`src/rtl/cpu_program_loader.sv`:
```
// Streams a host-written 16x8 program image into a CPU as address/data pairs over a ready handshake.
// Optional watchdog enabled by defining LOADER_TIMEOUT_EN.
module cpu_program_loader #(
  parameter int RAM_BYTES      = 16,
  parameter int TIMEOUT_CYCLES = 255
) (
  input  logic       clk,
  input  logic       rst_n,
  input  logic       wr_en,
  input  logic [3:0] wr_addr,
  input  logic [7:0] wr_data,
  input  logic       start,
  input  logic       cpu_ready,
  input  logic       cpu_done,
  output logic       programming,
  output logic [7:0] prog_data,
  output logic       busy,
  output logic       done,
  output logic       error
);

  typedef enum logic [2:0] {
    IDLE      = 3'd0,
    ARM       = 3'd1,
    XFER_ADDR = 3'd2,
    XFER_DATA = 3'd3,
    WAIT_DONE = 3'd4,
    DONE      = 3'd5,
    ERR       = 3'd6
  } state_t;

  localparam logic [3:0] LAST_IDX = 4'(RAM_BYTES - 1);

  if (RAM_BYTES < 1 || RAM_BYTES > 16 || TIMEOUT_CYCLES < 1 || TIMEOUT_CYCLES > 255) begin : g_bad_param
    $error("cpu_program_loader: RAM_BYTES must be 1..16 and TIMEOUT_CYCLES 1..255");
  end

  state_t     state_q, state_d;
  logic [3:0] idx_q, idx_d;
  logic [7:0] image_rd [16];
  logic       image_we;
  logic       wdog_expire;

  // Host writes are locked out for the whole load so the CPU sees a stable image.
  assign image_we = wr_en && !busy;

  for (genvar gi = 0; gi < 16; gi++) begin : g_image
    logic [7:0] entry_q, entry_d;

    always_comb begin
      entry_d = entry_q;
      if (image_we && wr_addr == 4'(gi)) begin
        entry_d = wr_data;
      end
    end

    always_ff @(posedge clk or negedge rst_n) begin
      if (!rst_n) begin
        entry_q <= '0;
      end else begin
        entry_q <= entry_d;
      end
    end

    assign image_rd[gi] = entry_q;
  end

`ifdef LOADER_TIMEOUT_EN
  localparam logic [7:0] WDOG_LIMIT = 8'(TIMEOUT_CYCLES);

  logic [7:0] wdog_q, wdog_d;
  logic       wdog_active;

  assign wdog_active = (state_q == XFER_ADDR) || (state_q == XFER_DATA) || (state_q == WAIT_DONE);
  assign wdog_expire = wdog_active && (wdog_q + 8'd1 == WDOG_LIMIT);

  // Any state change restarts the count, so the limit applies per handshake step.
  always_comb begin
    wdog_d = '0;
    if (wdog_active && state_d == state_q) begin
      wdog_d = wdog_q + 8'd1;
    end
  end

  always_ff @(posedge clk or negedge rst_n) begin
    if (!rst_n) begin
      wdog_q <= '0;
    end else begin
      wdog_q <= wdog_d;
    end
  end
`else
  assign wdog_expire = 1'b0;
`endif

  always_comb begin
    state_d = state_q;
    idx_d   = idx_q;
    case (state_q)
      IDLE, DONE, ERR: begin
        if (start) begin
          state_d = ARM;
          idx_d   = '0;
        end
      end
      ARM: begin
        state_d = XFER_ADDR;
      end
      XFER_ADDR: begin
        // Early done beats a simultaneous ready.
        if (cpu_done || wdog_expire) begin
          state_d = ERR;
        end else if (cpu_ready) begin
          state_d = XFER_DATA;
        end
      end
      XFER_DATA: begin
        if (cpu_done || wdog_expire) begin
          state_d = ERR;
        end else if (cpu_ready) begin
          if (idx_q == LAST_IDX) begin
            state_d = WAIT_DONE;
          end else begin
            state_d = XFER_ADDR;
            idx_d   = idx_q + 4'd1;
          end
        end
      end
      WAIT_DONE: begin
        if (cpu_done) begin
          state_d = DONE;
        end else if (wdog_expire) begin
          state_d = ERR;
        end
      end
      default: begin
        state_d = IDLE;
      end
    endcase
  end

  always_ff @(posedge clk or negedge rst_n) begin
    if (!rst_n) begin
      state_q <= IDLE;
      idx_q   <= '0;
    end else begin
      state_q <= state_d;
      idx_q   <= idx_d;
    end
  end

  always_comb begin
    programming = 1'b0;
    busy        = 1'b0;
    done        = 1'b0;
    error       = 1'b0;
    prog_data   = '0;
    case (state_q)
      ARM: begin
        programming = 1'b1;
        busy        = 1'b1;
      end
      XFER_ADDR: begin
        programming = 1'b1;
        busy        = 1'b1;
        prog_data   = {4'h0, idx_q};
      end
      XFER_DATA: begin
        programming = 1'b1;
        busy        = 1'b1;
        prog_data   = image_rd[idx_q];
      end
      WAIT_DONE: begin
        programming = 1'b1;
        busy        = 1'b1;
      end
      DONE: begin
        done = 1'b1;
      end
      ERR: begin
        error = 1'b1;
      end
      default: begin
      end
    endcase
  end

endmodule

```
`config.mk`:
```
export PLATFORM = ihp-sg13g2
export DESIGN_NAME = cpu_program_loader
export DESIGN_NICKNAME = d
export VERILOG_FILES = /design/src/rtl/cpu_program_loader.sv
export SDC_FILE = /design/constraint.sdc
export NUM_CORES = 1
export LEC_CHECK = 0
export ABC_AREA = 0
export BUFFER_PORTS_ARGS = -buffer_cell sg13g2_buf_4
export CORE_MARGIN = 24
export CORE_UTILIZATION = 45
export CTS_BUF_LIST = sg13g2_buf_16
export DETAILED_ROUTE_END_ITERATION = 10
export PLACE_DENSITY_LB_ADDON = 0.08
export RECOVER_POWER = 25
export SLEW_MARGIN = 10
export SYNTH_ARGS = -nofsm -noshare
export SYNTH_HDL_FRONTEND = slang
export SYNTH_SLANG_ARGS = --single-unit
```
`constraint.sdc`:
```
create_clock -name clk -period 1.3 [get_ports clk]
set_input_delay 0.26 -clock clk [delete_from_list [all_inputs] [get_ports clk]]
set_output_delay 0.26 -clock clk [all_outputs]
set_load 0.01 [all_outputs]
```
; ---- After elaboration in Yosys (flattened, before gate mapping)
; Cells that the tools add are included.
; W data, S select, Z words.
[word_totals]
reg_bits = 135
in_bits = 18
output_inout_bits = 12
elab_cells = 95
[op_classes]
n_addsub = 1
magnitude_cmp = 1
eq_ne = 29
mux = 20
n_bitwise = 1
reduce_logical = 25
[ops]
columns = op, n
row1 = $eq A4 B4 Y1 const B, 9
row2 = $bmux W8 S4, 1
row3 = $mux W3, 7
row4 = $logic_and A1 B1 Y1, 17
row5 = $eq A4 B3 Y1 const B, 4
row6 = $mux W4, 4
row7 = $mux W8, 2
row8 = $pmux W8 S2, 1
row9 = $pmux W3 S5, 1
row10 = $ne A2 B2 Y1 const B, 5
row11 = $eq A3 B3 Y1 const B, 3
row12 = $eq A4 B2 Y1 const B, 2
row13 = $pmux W4 S2, 1
row14 = $eq A3 B2 Y1 const B, 2
row15 = $ne A3 B3 Y1 const B, 2
row16 = $ge A5 B5 Y1 const B, 1
row17 = $not A4 Y5, 1
row18 = $reduce_and A5 Y1, 1
row19 = $add A4 B1 Y4 const B, 1
row20 = $eq A4 B1 Y1 const B, 1
row21 = $logic_not A4 Y1, 1
row22 = $reduce_and A4 Y1, 1
row23 = $reduce_or A4 Y1, 1
row24 = $eq A3 B1 Y1 const B, 1
row25 = 5 further kinds, 7

; ---- Depth between registers and ports, before layout
; Gate-level depths: netlist of run 1.
[depth]
ltp_word = 6
depth_mapped = 7
depth_no_buf = 4

; ---- Least setup slack after synthesis of run 1
; OpenSTA, ideal clock, no wires.
[synth_path]
path_type = flip-flop to output port
start = register idx_q[2]
end = output port prog_data[6]
arrival_time_ns = 0.927
required_ns = 1.040
setup_slack_ns = 0.113
stages_incl_launch_ff = 7
path_buffers = 3
cell_sequence = dfrbpq_1 -> buf_2 -> buf_4 -> buf_2 -> mux4_1 -> a22oi_1 -> a21oi_1
[synth_between]
elab_chain_cells = 5
[synth_lines]
columns = element, line
row1 = from (decl), 39  ; logic [3:0] idx_q, idx_d;
row2 = from (signal assigned), 148  ; idx_q <= idx_d;
row3 = $not A4 Y5 (implied by the code), 171  ; prog_data = image_rd[idx_q];
row4 = $bmux W8 S4, 171
row5 = $mux W8 (implied by the code) (2 in a row), 171
row6 = $pmux W8 S2, 158  ; case (state_q)
row7 = to (decl), 16  ; output logic [7:0] prog_data,
; No other way between the ends. The select of a mux whose other input is x is not followed.

; ---- Worst setup path after layout of run 1
[layout_path]
start = register idx_q[2]
end = output port prog_data[5]
; The elaborated chain is that of the path after synthesis.

==> out/qor.txt, run 1 <==
Post-Place Cell Area = 13300 sq um
xor/xnor share of the synthesized area = 0.118%
Max-Cap Viols = 0
area leader, netlist = dfrbpq_1
area of the multi-input gates = 4990 sq um
Via density = 6.80
crit-path cells = buf_8, buf_2, buf_8, mux4_1, a22oi_1, a21oi_2, buf_4
simple-gate share of the synthesized area = 8.11%
critical path class = reg2out
Worst Max-Slew Pin Slew = 0.256 ns
most frequent cells after synthesis = 140 x mux2_1, 135 x dfrbpq_1, 27 x mux4_1, 26 x buf_1
top cell type's share of synthesized area = 53.7%
maximum clock frequency = 0.631 GHz
row count = 43
unrepaired setup endpoints after global routing = yes
CP peak stage delay = 0.26 ns
post-layout minimum cycle time = 1.59 ns
area of the mapped netlist = 12300 sq um
largest family of logic cells by synthesized area = multiplexers
setup violators final = 8
DP Wirelength = 17.6 mm
Synth Register Bits = 135
Syn. warnings = 1
power per cell area = 1250 nW/um^2
storage element area = 6620 sq um
Core Footprint = 26800 sq um
Leak = 849 nW
non-filler cells, final = 660
cell mode on critical path = buf_8
Final Hold Fails = 0
first-pass GRT wire length = 37.6 mm
hold_ws = 0.189 ns
cell with the most instances after synthesis = mux2_1
library cells used by synthesis = 31
Synth area leaders = dfrbpq_1 54%, mux2_1 21%, mux4_1 8.4%, buf_8 1.9%, buf_1 1.5%
initial antenna violation count = 0
routed vias = 4486
syn_nets = 526
ys flop type = dfrbpq_1
Die Area = 45500 sq um
CTS Buffer Depth = 3
relative slew slack = 89.8%
Layout Nets = 673
peak fanout along the critical path = 5
CTS sink count = 135
cell count after synthesis = 508
starting density of the core = 45.9%
IO buf count = 29
Max stage delay cell, worst path = mux4_1
Worst-path clk slew = 0.02 ns
Worst Clk Skew = 0.00467 ns
largest net degree at the start of global routing = 17
area grow syn2layout = 28.7%
Fill cells = 1258
multiplexer share of the synthesized area = 29.0%
Slew Viols, Final = 0
GRT Residual Overflow = 0
Clock Latency Late Sink = 0.29 ns
share of layout cells above drive strength 1 = 23.0%
vias in the first global route = 5005
worst setup margin = -0.285 ns
H-tree depth = 5
Crit. End Element = output pin
Hold Crit Class = in2reg
sequential share of the synthesized area = 53.7%
failing checks = fanout limit, setup timing
Ant. Diodes = 0
placed cells = 590
routed wire length = 25.1 mm
drc violations = 0
pre-CTS setup slack = -0.0877 ns
CTS root buf = buf_16
I/O pins = 30
Final Util = 59.0%
GRT Total Usage = 7.60%
max-fanout violation count = 1
Final ANT Viol Nets = 0
period utilization = 122%
Worst setup SP type = flop
finished layout cell area = 15800 sq um
Max VDD drop = 0.0103 V
DR WL/cell = 38.0 um
setup TNS = -2.04 ns
Well Taps = 0
total CTS buffers = 49
total power = 19.8 mW
Critical Path RT = 1.04 ns
Pre-antenna DRT Iters = 4
Mean Syn Cell Area = 24.2 sq um
compound-gate portion of the synthesized area = 3.06%
Die H = 213 um
crit path DAT = 1.33 ns
Routability Congestion = 0.487
Die Wd = 213 um
status = finished with violations
Detailed Route Iter0 Violations = 209
CTS tree = built
[metal layers]
| layer | track usage, % | wire length (um) | vias up | part of all wire [%] |
|---|---|---|---|---|
| Metal2 | 17.7 | 12600 | 2133 | 50 |
| Metal5 | 0 | 7 | - | 0.028 |
| Metal1 | - | - | 2272 | - |
| Metal3 | 13.0 | 11900 | 79 | 48 |
| Metal4 | 0.137 | 568 | 2 | 2.3 |
[cell usage in the layout, fill, tap and decap left out]
cell	netlist	routed
a21o_2	0	1
a21oi_2	1	3
nor2b_1	11	8
nor2_1	11	10
nand2b_2	1	1
inv_2	0	1
inv_1	10	16
mux4_1	27	27
nor2b_2	0	3
a21o_1	3	2
nor2_2	0	1
dfrbpq_1	135	129
buf_2	11	17
buf_4	11	34
nor4_2	5	5
and2_1	6	5
a221oi_1	2	2
dfrbpq_2	0	6
nand2_1	11	11
buf_1	26	74
and2_2	0	1
xnor2_1	1	1
and4_1	2	2
nand3_1	13	13
nor4_1	1	1
nor3_1	4	4
or3_1	5	5
or2_1	4	4
nor3_2	1	1
a21oi_1	11	9
nand2b_1	13	13
o21ai_1	12	12
mux2_1	140	140
buf_16	0	51
a22oi_1	8	8
buf_8	10	27
nand3b_1	1	1
nand4_1	11	11
[kinds of logic after synthesis]
family / count (synthesis)
AO/OA/AOI/OAI: 37
XOR/XNOR: 1
buffers and inverters: 68
flip-flops: 135
multiplexers: 167
AND/OR/NAND/NOR: 100
[power by group]
| group | internal [mW] | switching [mW] | total, mW |
|---|---|---|---|
| Sequential | 8.03 | 0.610 | 8.64 |
| Clock | 5.46 | 1.84 | 7.31 |
| Combinational | 2.39 | 1.43 | 3.82 |
| Total | 15.9 | 3.89 | 19.8 |
[path summary, 6_finish.rpt]
kind	start	cells past startpoint	endpoint	slack [ns]
min in group asynchronous	rst_n	1	g_image[0].entry_q[7]	0.35
max in group asynchronous	rst_n	3	idx_q[1]	0.36
min reg2reg	g_image[1].entry_q[7]	1	g_image[1].entry_q[7]	0.31
max reg2reg	state_q[2]	7	g_image[12].entry_q[7]	0
min	wr_data[5]	2	g_image[13].entry_q[5]	0.19
max	idx_q[2]	7	prog_data[5]	-0.29
[final cells by class]
cell class / count / share of cell area (%)
Multi-Input combinational cell: 305 / 31.5
Clock inverter: 7 / 0.241
Sequential cell: 135 / 41.8
Inverter: 10 / 0.355
Timing Repair Buffer: 154 / 12.1
Clock buffer: 49 / 14.0
[registers in the layout, summed over array words and instances (netlist names)]
signal	flops
g_image.entry_q	128
idx_q	4
state_q	3
[worst max-delay path, delay by kind of cell (launching register included)]
family | cells | cell delay [ns]
buffers and inverters | 4 | 0.36
muxes | 1 | 0.26
DFF | 1 | 0.22
AOI/OAI and AO/OA | 2 | 0.20
[what timing repair did]
item,4_1_cts,5_1_grt
gates resized for setup,24,11
setup buffers,10,4
hold buffers,0,0
pin swaps,8,14
endpoints found under the setup margin,32,80
endpoints found under the hold margin,0,0
Note: power is estimated with default switching activity, not from simulation.
==> run 2, diff against run 1 <==
--- a/config.mk
+++ b/config.mk
@@ -7,9 +7,12 @@
 export LEC_CHECK = 0
 export ABC_AREA = 0
 export BUFFER_PORTS_ARGS = -buffer_cell sg13g2_buf_4
+export CELL_PAD_IN_SITES_DETAIL_PLACEMENT = 1
+export CELL_PAD_IN_SITES_GLOBAL_PLACEMENT = 2
 export CORE_MARGIN = 24
 export CORE_UTILIZATION = 45
 export CTS_BUF_LIST = sg13g2_buf_16
+export CTS_CLUSTER_DIAMETER = 100
 export DETAILED_ROUTE_END_ITERATION = 10
 export PLACE_DENSITY_LB_ADDON = 0.08
 export RECOVER_POWER = 25
==> run 2 against run 1 <==
  * The flow still finishes with violations (fanout limit, setup timing)
  * Sequential share of layout area fell by 0.53 points
  * Critical endpoint is now prog_data[6]
  * Count of clock-buffer cells in the layout unchanged
  * Worst hold slack worse by 0.0096 ns
  * Worst setup slack better by 0.013 ns
  * Final cell count increased by 0.15%
  * Utilization rose by 0.74 points
  * Clock skew shrank 0.0025 ns
  * Clock power up 0.5%
  * First-iteration DRC count is 20% lower
  * Die area unchanged
  * Non-clock buffer count increased by 1
==> out/qor.txt, run 2 (synthesized netlist as in run 1, its figures left out) <==
Slew Viols, Final = 0
power per cell area = 1250 nW/um^2
hold path start = wr_data[7]
Clock Latency Late Sink = 0.28 ns
Pre-antenna DRT Iters = 4
Leak = 787 nW
maximum clock frequency = 0.636 GHz
Metal4 Use GR = 0%
CTS tree = built
Core Footprint = 26800 sq um
drc violations = 0
Max stage delay cell, worst path = mux4_1
logic gate share of total power = 19.8%
CTS Buffer Depth = 3
failing checks = fanout limit, setup timing
unrepaired setup endpoints after global routing = yes
most frequent cells in the layout = 140 x mux2_1, 130 x dfrbpq_1, 67 x buf_1
IO buf count = 29
Die Wd = 213 um
global route hottest layer = Metal2
Max-Cap Viols = 0
CP peak stage delay = 0.23 ns
Largest Register = g_image.entry_q
largest net degree at the start of global routing = 17
post-layout minimum cycle time = 1.57 ns
crit-path cells = buf_8, buf_16, buf_16, mux4_1, a22oi_1, a21oi_2, buf_4
Final Hold Fails = 0
most common cell after layout, fill and taps aside = mux2_1
Metal2 Usage GRT = 20.3%
cell mode on critical path = buf_16
Worst Path Buf+Inv = 4
placed cells = 592
non-filler cells, final = 661
reg2reg path depth = 9
Max VDD drop = 0.00773 V
Hold-fix buffers, CTS = 0
Hold Crit Class = in2reg
Fill cells = 1453
storage element area = 6620 sq um
worst setup margin = -0.273 ns
GRT Total Usage = 8.04%
relative slew slack = 90.3%
area of the multi-input gates = 5000 sq um
status = finished with violations
Routability Congestion = 0.473
clock power share = 36.8%
routed wire length = 26.5 mm
critical path class = reg2out
max FFs per register = 128
starting density of the core = 45.9%
Worst-path clk slew = 0.02 ns
internal power = 16.0 mW
share of layout cells above drive strength 1 = 24.1%
GRT Residual Overflow = 0
period utilization = 121%
reg2reg start = state_q[2]
Final ANT Viol Nets = 0
I/O pins = 30
Well Taps = 0
Layout Nets = 674
total CTS buffers = 49
CTS sink count = 135
Via density = 6.86
initial antenna violation count = 0
CP delay by family, top = buffers and inverters
DR WL/cell = 40.2 um
row count = 43
Hold Crit Depth = 2
routed vias = 4533
biggest regs = g_image.entry_q x128, idx_q x4, state_q x3
Worst Max-Slew Pin Slew = 0.244 ns
DP Wirelength = 18.1 mm
Worst setup SP type = flop
setup violators final = 23
WHS Endpoint = g_image[1].entry_q[7]
H-tree depth = 5
pre-CTS setup slack = -0.0487 ns
switching power total = 3.99 mW
Ant. Diodes = 0
Seq pwr share = 43.5%
first-pass GRT wire length = 40.3 mm
area grow syn2layout = 30.3%
crit path DAT = 1.31 ns
Switching Fraction = 20.0%
CTS root buf = buf_16
R2R Setup Slk = -0.03 ns
Crit. End Element = output pin
max-fanout violation count = 1
Worst Clk Skew = 0.00213 ns
Detailed Route Iter0 Violations = 168
vias in the first global route = 5126
Critical Path RT = 1.04 ns
GR Metal3 Demand/Resource = 12.7%
peak fanout along the critical path = 7
Reg-to-Reg End = g_image[4].entry_q[0]
Die H = 213 um
Die Area = 45500 sq um
-- run 2: per-layer routing --
layer / part of all wire (%) / wire length, um
Metal3: 44 / 11700
Metal2: 54 / 14400
Metal5: 0 / 0
Metal4: 1.4 / 360
-- run 2: cell type report --
class / count / area share, %
sequential: 135 / 41.3
timing repair buffer: 155 / 13.1
clock buffer: 49 / 13.9
multi-input combinational: 305 / 31.1
clock inverter: 7 / 0.238
inverter: 10 / 0.351
-- run 2: metrics by stage --
| stage | cell area [sq um] | hold slack, ns | utilization (%) | setup TNS (ns) | power (mW) |
|---|---|---|---|---|---|
| 2_1_floorplan | 12300 | 0.297 | - | 0 | 11.0 |
| 3_3_place_gp | 13400 | 0.307 | 49.9 | -0.00246 | 12.1 |
| 6_report | 16000 | 0.180 | 59.8 | -2.11 | 20.0 |
| 3_5_place_dp | 13400 | 0.310 | 49.9 | -0.0953 | 12.3 |
| 5_1_grt | 16000 | 0.155 | 59.8 | -11.03 | 20.7 |
| 4_1_cts | 15900 | 0.157 | 59.3 | -2.15 | 19.9 |
-- run 2: worst reg2reg max path, delay by kind of cell (launching register included) --
family                 cells  stage delay [ns]
DFF                        1             0.19
muxes                      1             0.18
buffers and inverters      5             0.50
and+or+nand+nor            1             0.15
AOI/OAI and AO/OA          2             0.19
-- run 2: worst max path at each step --
stage                   end  slack, ns  startpoint  cells past startpoint
2_1_floorplan  prog_data[6]       0.11    idx_q[2]                      6
3_3_place_gp   prog_data[3]     -0.002    idx_q[1]                      7
3_5_place_dp   prog_data[2]      -0.05    idx_q[2]                      7
4_1_cts        prog_data[0]      -0.30    idx_q[2]                      7
5_1_grt        prog_data[0]      -0.34    idx_q[2]                      7
6_report       prog_data[6]      -0.27    idx_q[2]                      7
-- run 2: timing repair --
action	CTS	global route
setup endpoints to repair	18	93
setup buffers	5	9
gates resized for setup	28	20
pin swaps	11	16
-- run 2: power groups by stage --
| stage | registers [mW] | clock network (mW) | logic [mW] |
|---|---|---|---|
| floorplan | 8.41 | 0 | 2.61 |
| global placement | 8.63 | 0 | 3.52 |
| detailed placement | 8.68 | 0 | 3.58 |
| CTS | 8.68 | 7.38 | 3.84 |
| global route | 8.81 | 7.60 | 4.26 |
| finish | 8.69 | 7.35 | 3.96 |
==> run 3, diff against run 2 <==
--- a/config.mk
+++ b/config.mk
@@ -6,14 +6,15 @@
 export NUM_CORES = 1
 export LEC_CHECK = 0
 export ABC_AREA = 0
-export BUFFER_PORTS_ARGS = -buffer_cell sg13g2_buf_4
+export BUFFER_PORTS_ARGS = -buffer_cell sg13g2_buf_2
 export CELL_PAD_IN_SITES_DETAIL_PLACEMENT = 1
 export CELL_PAD_IN_SITES_GLOBAL_PLACEMENT = 2
 export CORE_MARGIN = 24
-export CORE_UTILIZATION = 45
+export CORE_UTILIZATION = 46
 export CTS_BUF_LIST = sg13g2_buf_16
 export CTS_CLUSTER_DIAMETER = 100
 export DETAILED_ROUTE_END_ITERATION = 10
+export MAX_ROUTING_LAYER = Metal4
 export PLACE_DENSITY_LB_ADDON = 0.08
 export RECOVER_POWER = 25
 export SLEW_MARGIN = 10
==> run 3 against run 2 <==
  * The run still ends with fanout limit, setup timing unresolved
  * Sequential power about the same
  * First-iteration DRC count increased by 10%
  * Non-clock buffer count decreased by 10
  * Worst hold slack improved by 0.020 ns
  * Power decreased by 1.5%
  * Count of clock-buffer cells in the layout unchanged
  * Combinational power decreased by 7.1%
  * Maximum frequency decreased by 1.5%
  * Final cell count decreased by 1.5%
  * Routed wire length decreased by 3.7%
  * Critical path depth decreased by 1
  * Largest cell class unchanged
==> out/qor.txt, run 3 (synthesized netlist as in run 1, its figures left out) <==
placed cells = 589
Worst Clk Skew = 0.00632 ns
I/O pins = 30
logic gate share of total power = 18.7%
clock power share = 37.1%
global route hottest layer = Metal2
area grow syn2layout = 27.3%
Hold Crit Class = in2reg
Final Util = 60.5%
crit path DAT = 1.34 ns
Critical Path RT = 1.04 ns
largest net degree at the start of global routing = 17
maximum clock frequency = 0.626 GHz
unrepaired setup endpoints after global routing = yes
critical path class = reg2out
biggest regs = g_image.entry_q x128, idx_q x4, state_q x3
vias in the first global route = 4987
Final Hold Fails = 0
Largest Register = g_image.entry_q
power per cell area = 1260 nW/um^2
Die Wd = 212 um
Leak = 743 nW
Worst-path clk slew = 0.02 ns
Ant. Diodes = 0
failing checks = fanout limit, setup timing
starting density of the core = 47.5%
non-filler cells, final = 651
Final ANT Viol Nets = 0
initial antenna violation count = 0
Layout Nets = 664
Seq pwr share = 44.2%
most common cell after layout, fill and taps aside = mux2_1
max-fanout violation count = 1
Metal4 Use GR = 0%
pre-CTS setup slack = -0.0763 ns
routed wire length = 25.6 mm
Die Area = 44800 sq um
setup TNS = -2.05 ns
Worst Max-Slew Pin Slew = 0.245 ns
internal power = 15.8 mW
max FFs per register = 128
GRT Total Usage = 10.8%
Well Taps = 0
Fill cells = 1387
total CTS buffers = 49
Routability Congestion = 0.597
CTS root buf = buf_16
status = finished with violations
CTS sink count = 135
Crit. End Element = output pin
routed vias = 4442
Clock Latency Late Sink = 0.29 ns
share of layout cells above drive strength 1 = 22.0%
DR WL/cell = 39.3 um
first-pass GRT wire length = 38.8 mm
most frequent cells in the layout = 140 x mux2_1, 130 x dfrbpq_1, 72 x buf_1
Max-Cap Viols = 0
total power = 19.7 mW
relative slew slack = 90.2%
Worst setup SP type = flop
row count = 42
Die H = 212 um
Switching Fraction = 19.7%
switching power total = 3.89 mW
Via density = 6.82
Hold-fix buffers, CTS = 0
Metal2 Usage GRT = 18.8%
IO buf count = 29
peak fanout along the critical path = 7
post-layout minimum cycle time = 1.60 ns
DP Wirelength = 18.6 mm
period utilization = 123%
setup violators final = 8
worst setup margin = -0.297 ns
drc violations = 0
H-tree depth = 5
CTS tree = built
Max VDD drop = 0.0114 V
GRT Residual Overflow = 0
Slew Viols, Final = 0
CTS Buffer Depth = 3
Detailed Route Iter0 Violations = 185
Pre-antenna DRT Iters = 4
GR Metal3 Demand/Resource = 13.0%
Core Footprint = 25900 sq um
[run 3: final timing paths]
check | slack (ns) | cells after the start | startpoint | to
max in group asynchronous | 0.41 | 3 | rst_n | g_image[4].entry_q[2]
worst max register to register | 0.09 | 7 | idx_q[2] | idx_q[2]
worst min register to register | 0.31 | 1 | g_image[10].entry_q[1] | g_image[10].entry_q[1]
worst max-delay path | -0.30 | 6 | idx_q[2] | prog_data[6]
min in group asynchronous | 0.44 | 2 | rst_n | g_image[12].entry_q[6]
worst min-delay path | 0.20 | 2 | wr_data[1] | g_image[10].entry_q[1]
[run 3: power groups by stage]
stage	Clock (mW)	Combinational [mW]	Sequential, mW
5_1_grt	7.54	3.99	8.83
3_3_place_gp	0	3.37	8.69
4_1_cts	7.34	3.65	8.71
3_5_place_dp	0	3.45	8.73
2_1_floorplan	0	2.61	8.41
6_report	7.30	3.68	8.71
[run 3: final cells by class]
class                      instances  area (sq um)  area share [%]
sequential                       135          6620            42.3
multi-input combinational        305          5000            31.9
clock buffer                      49          2220            14.2
timing repair buffer             145          1730            11.1
inverter                          10          54.4           0.347
clock inverter                     7          38.1           0.243
[run 3: worst max-delay path: stages, from the launching register on]
cell      delay, ns
dfrbpq_2       0.27
buf_16         0.13
buf_16         0.07
mux4_1         0.21
a22oi_1        0.15
a21oi_2        0.12
buf_2          0.10
[run 3: repair_timing]
action | CTS | global route
cloned | 0 | 0
gates resized for setup | 28 | 13
pin swaps | 7 | 18
setup buffers | 3 | 3
endpoints found under the setup margin | 10 | 81
[run 3: metrics by stage]
step | cell area, sq um | hold slack (ns)
floorplan | 12300 | 0.297
global placement | 13100 | 0.309
detailed placement | 13100 | 0.309
CTS | 15600 | 0.175
global route | 15700 | 0.167
finish | 15700 | 0.199
[run 3: per-layer routing]
metal	share of wire (%)	up-vias	routed length [um]
Metal4	0.96	0	246
Metal5	0	-	0
Metal1	-	2267	-
Metal3	46	27	11700
Metal2	53	2148	13600
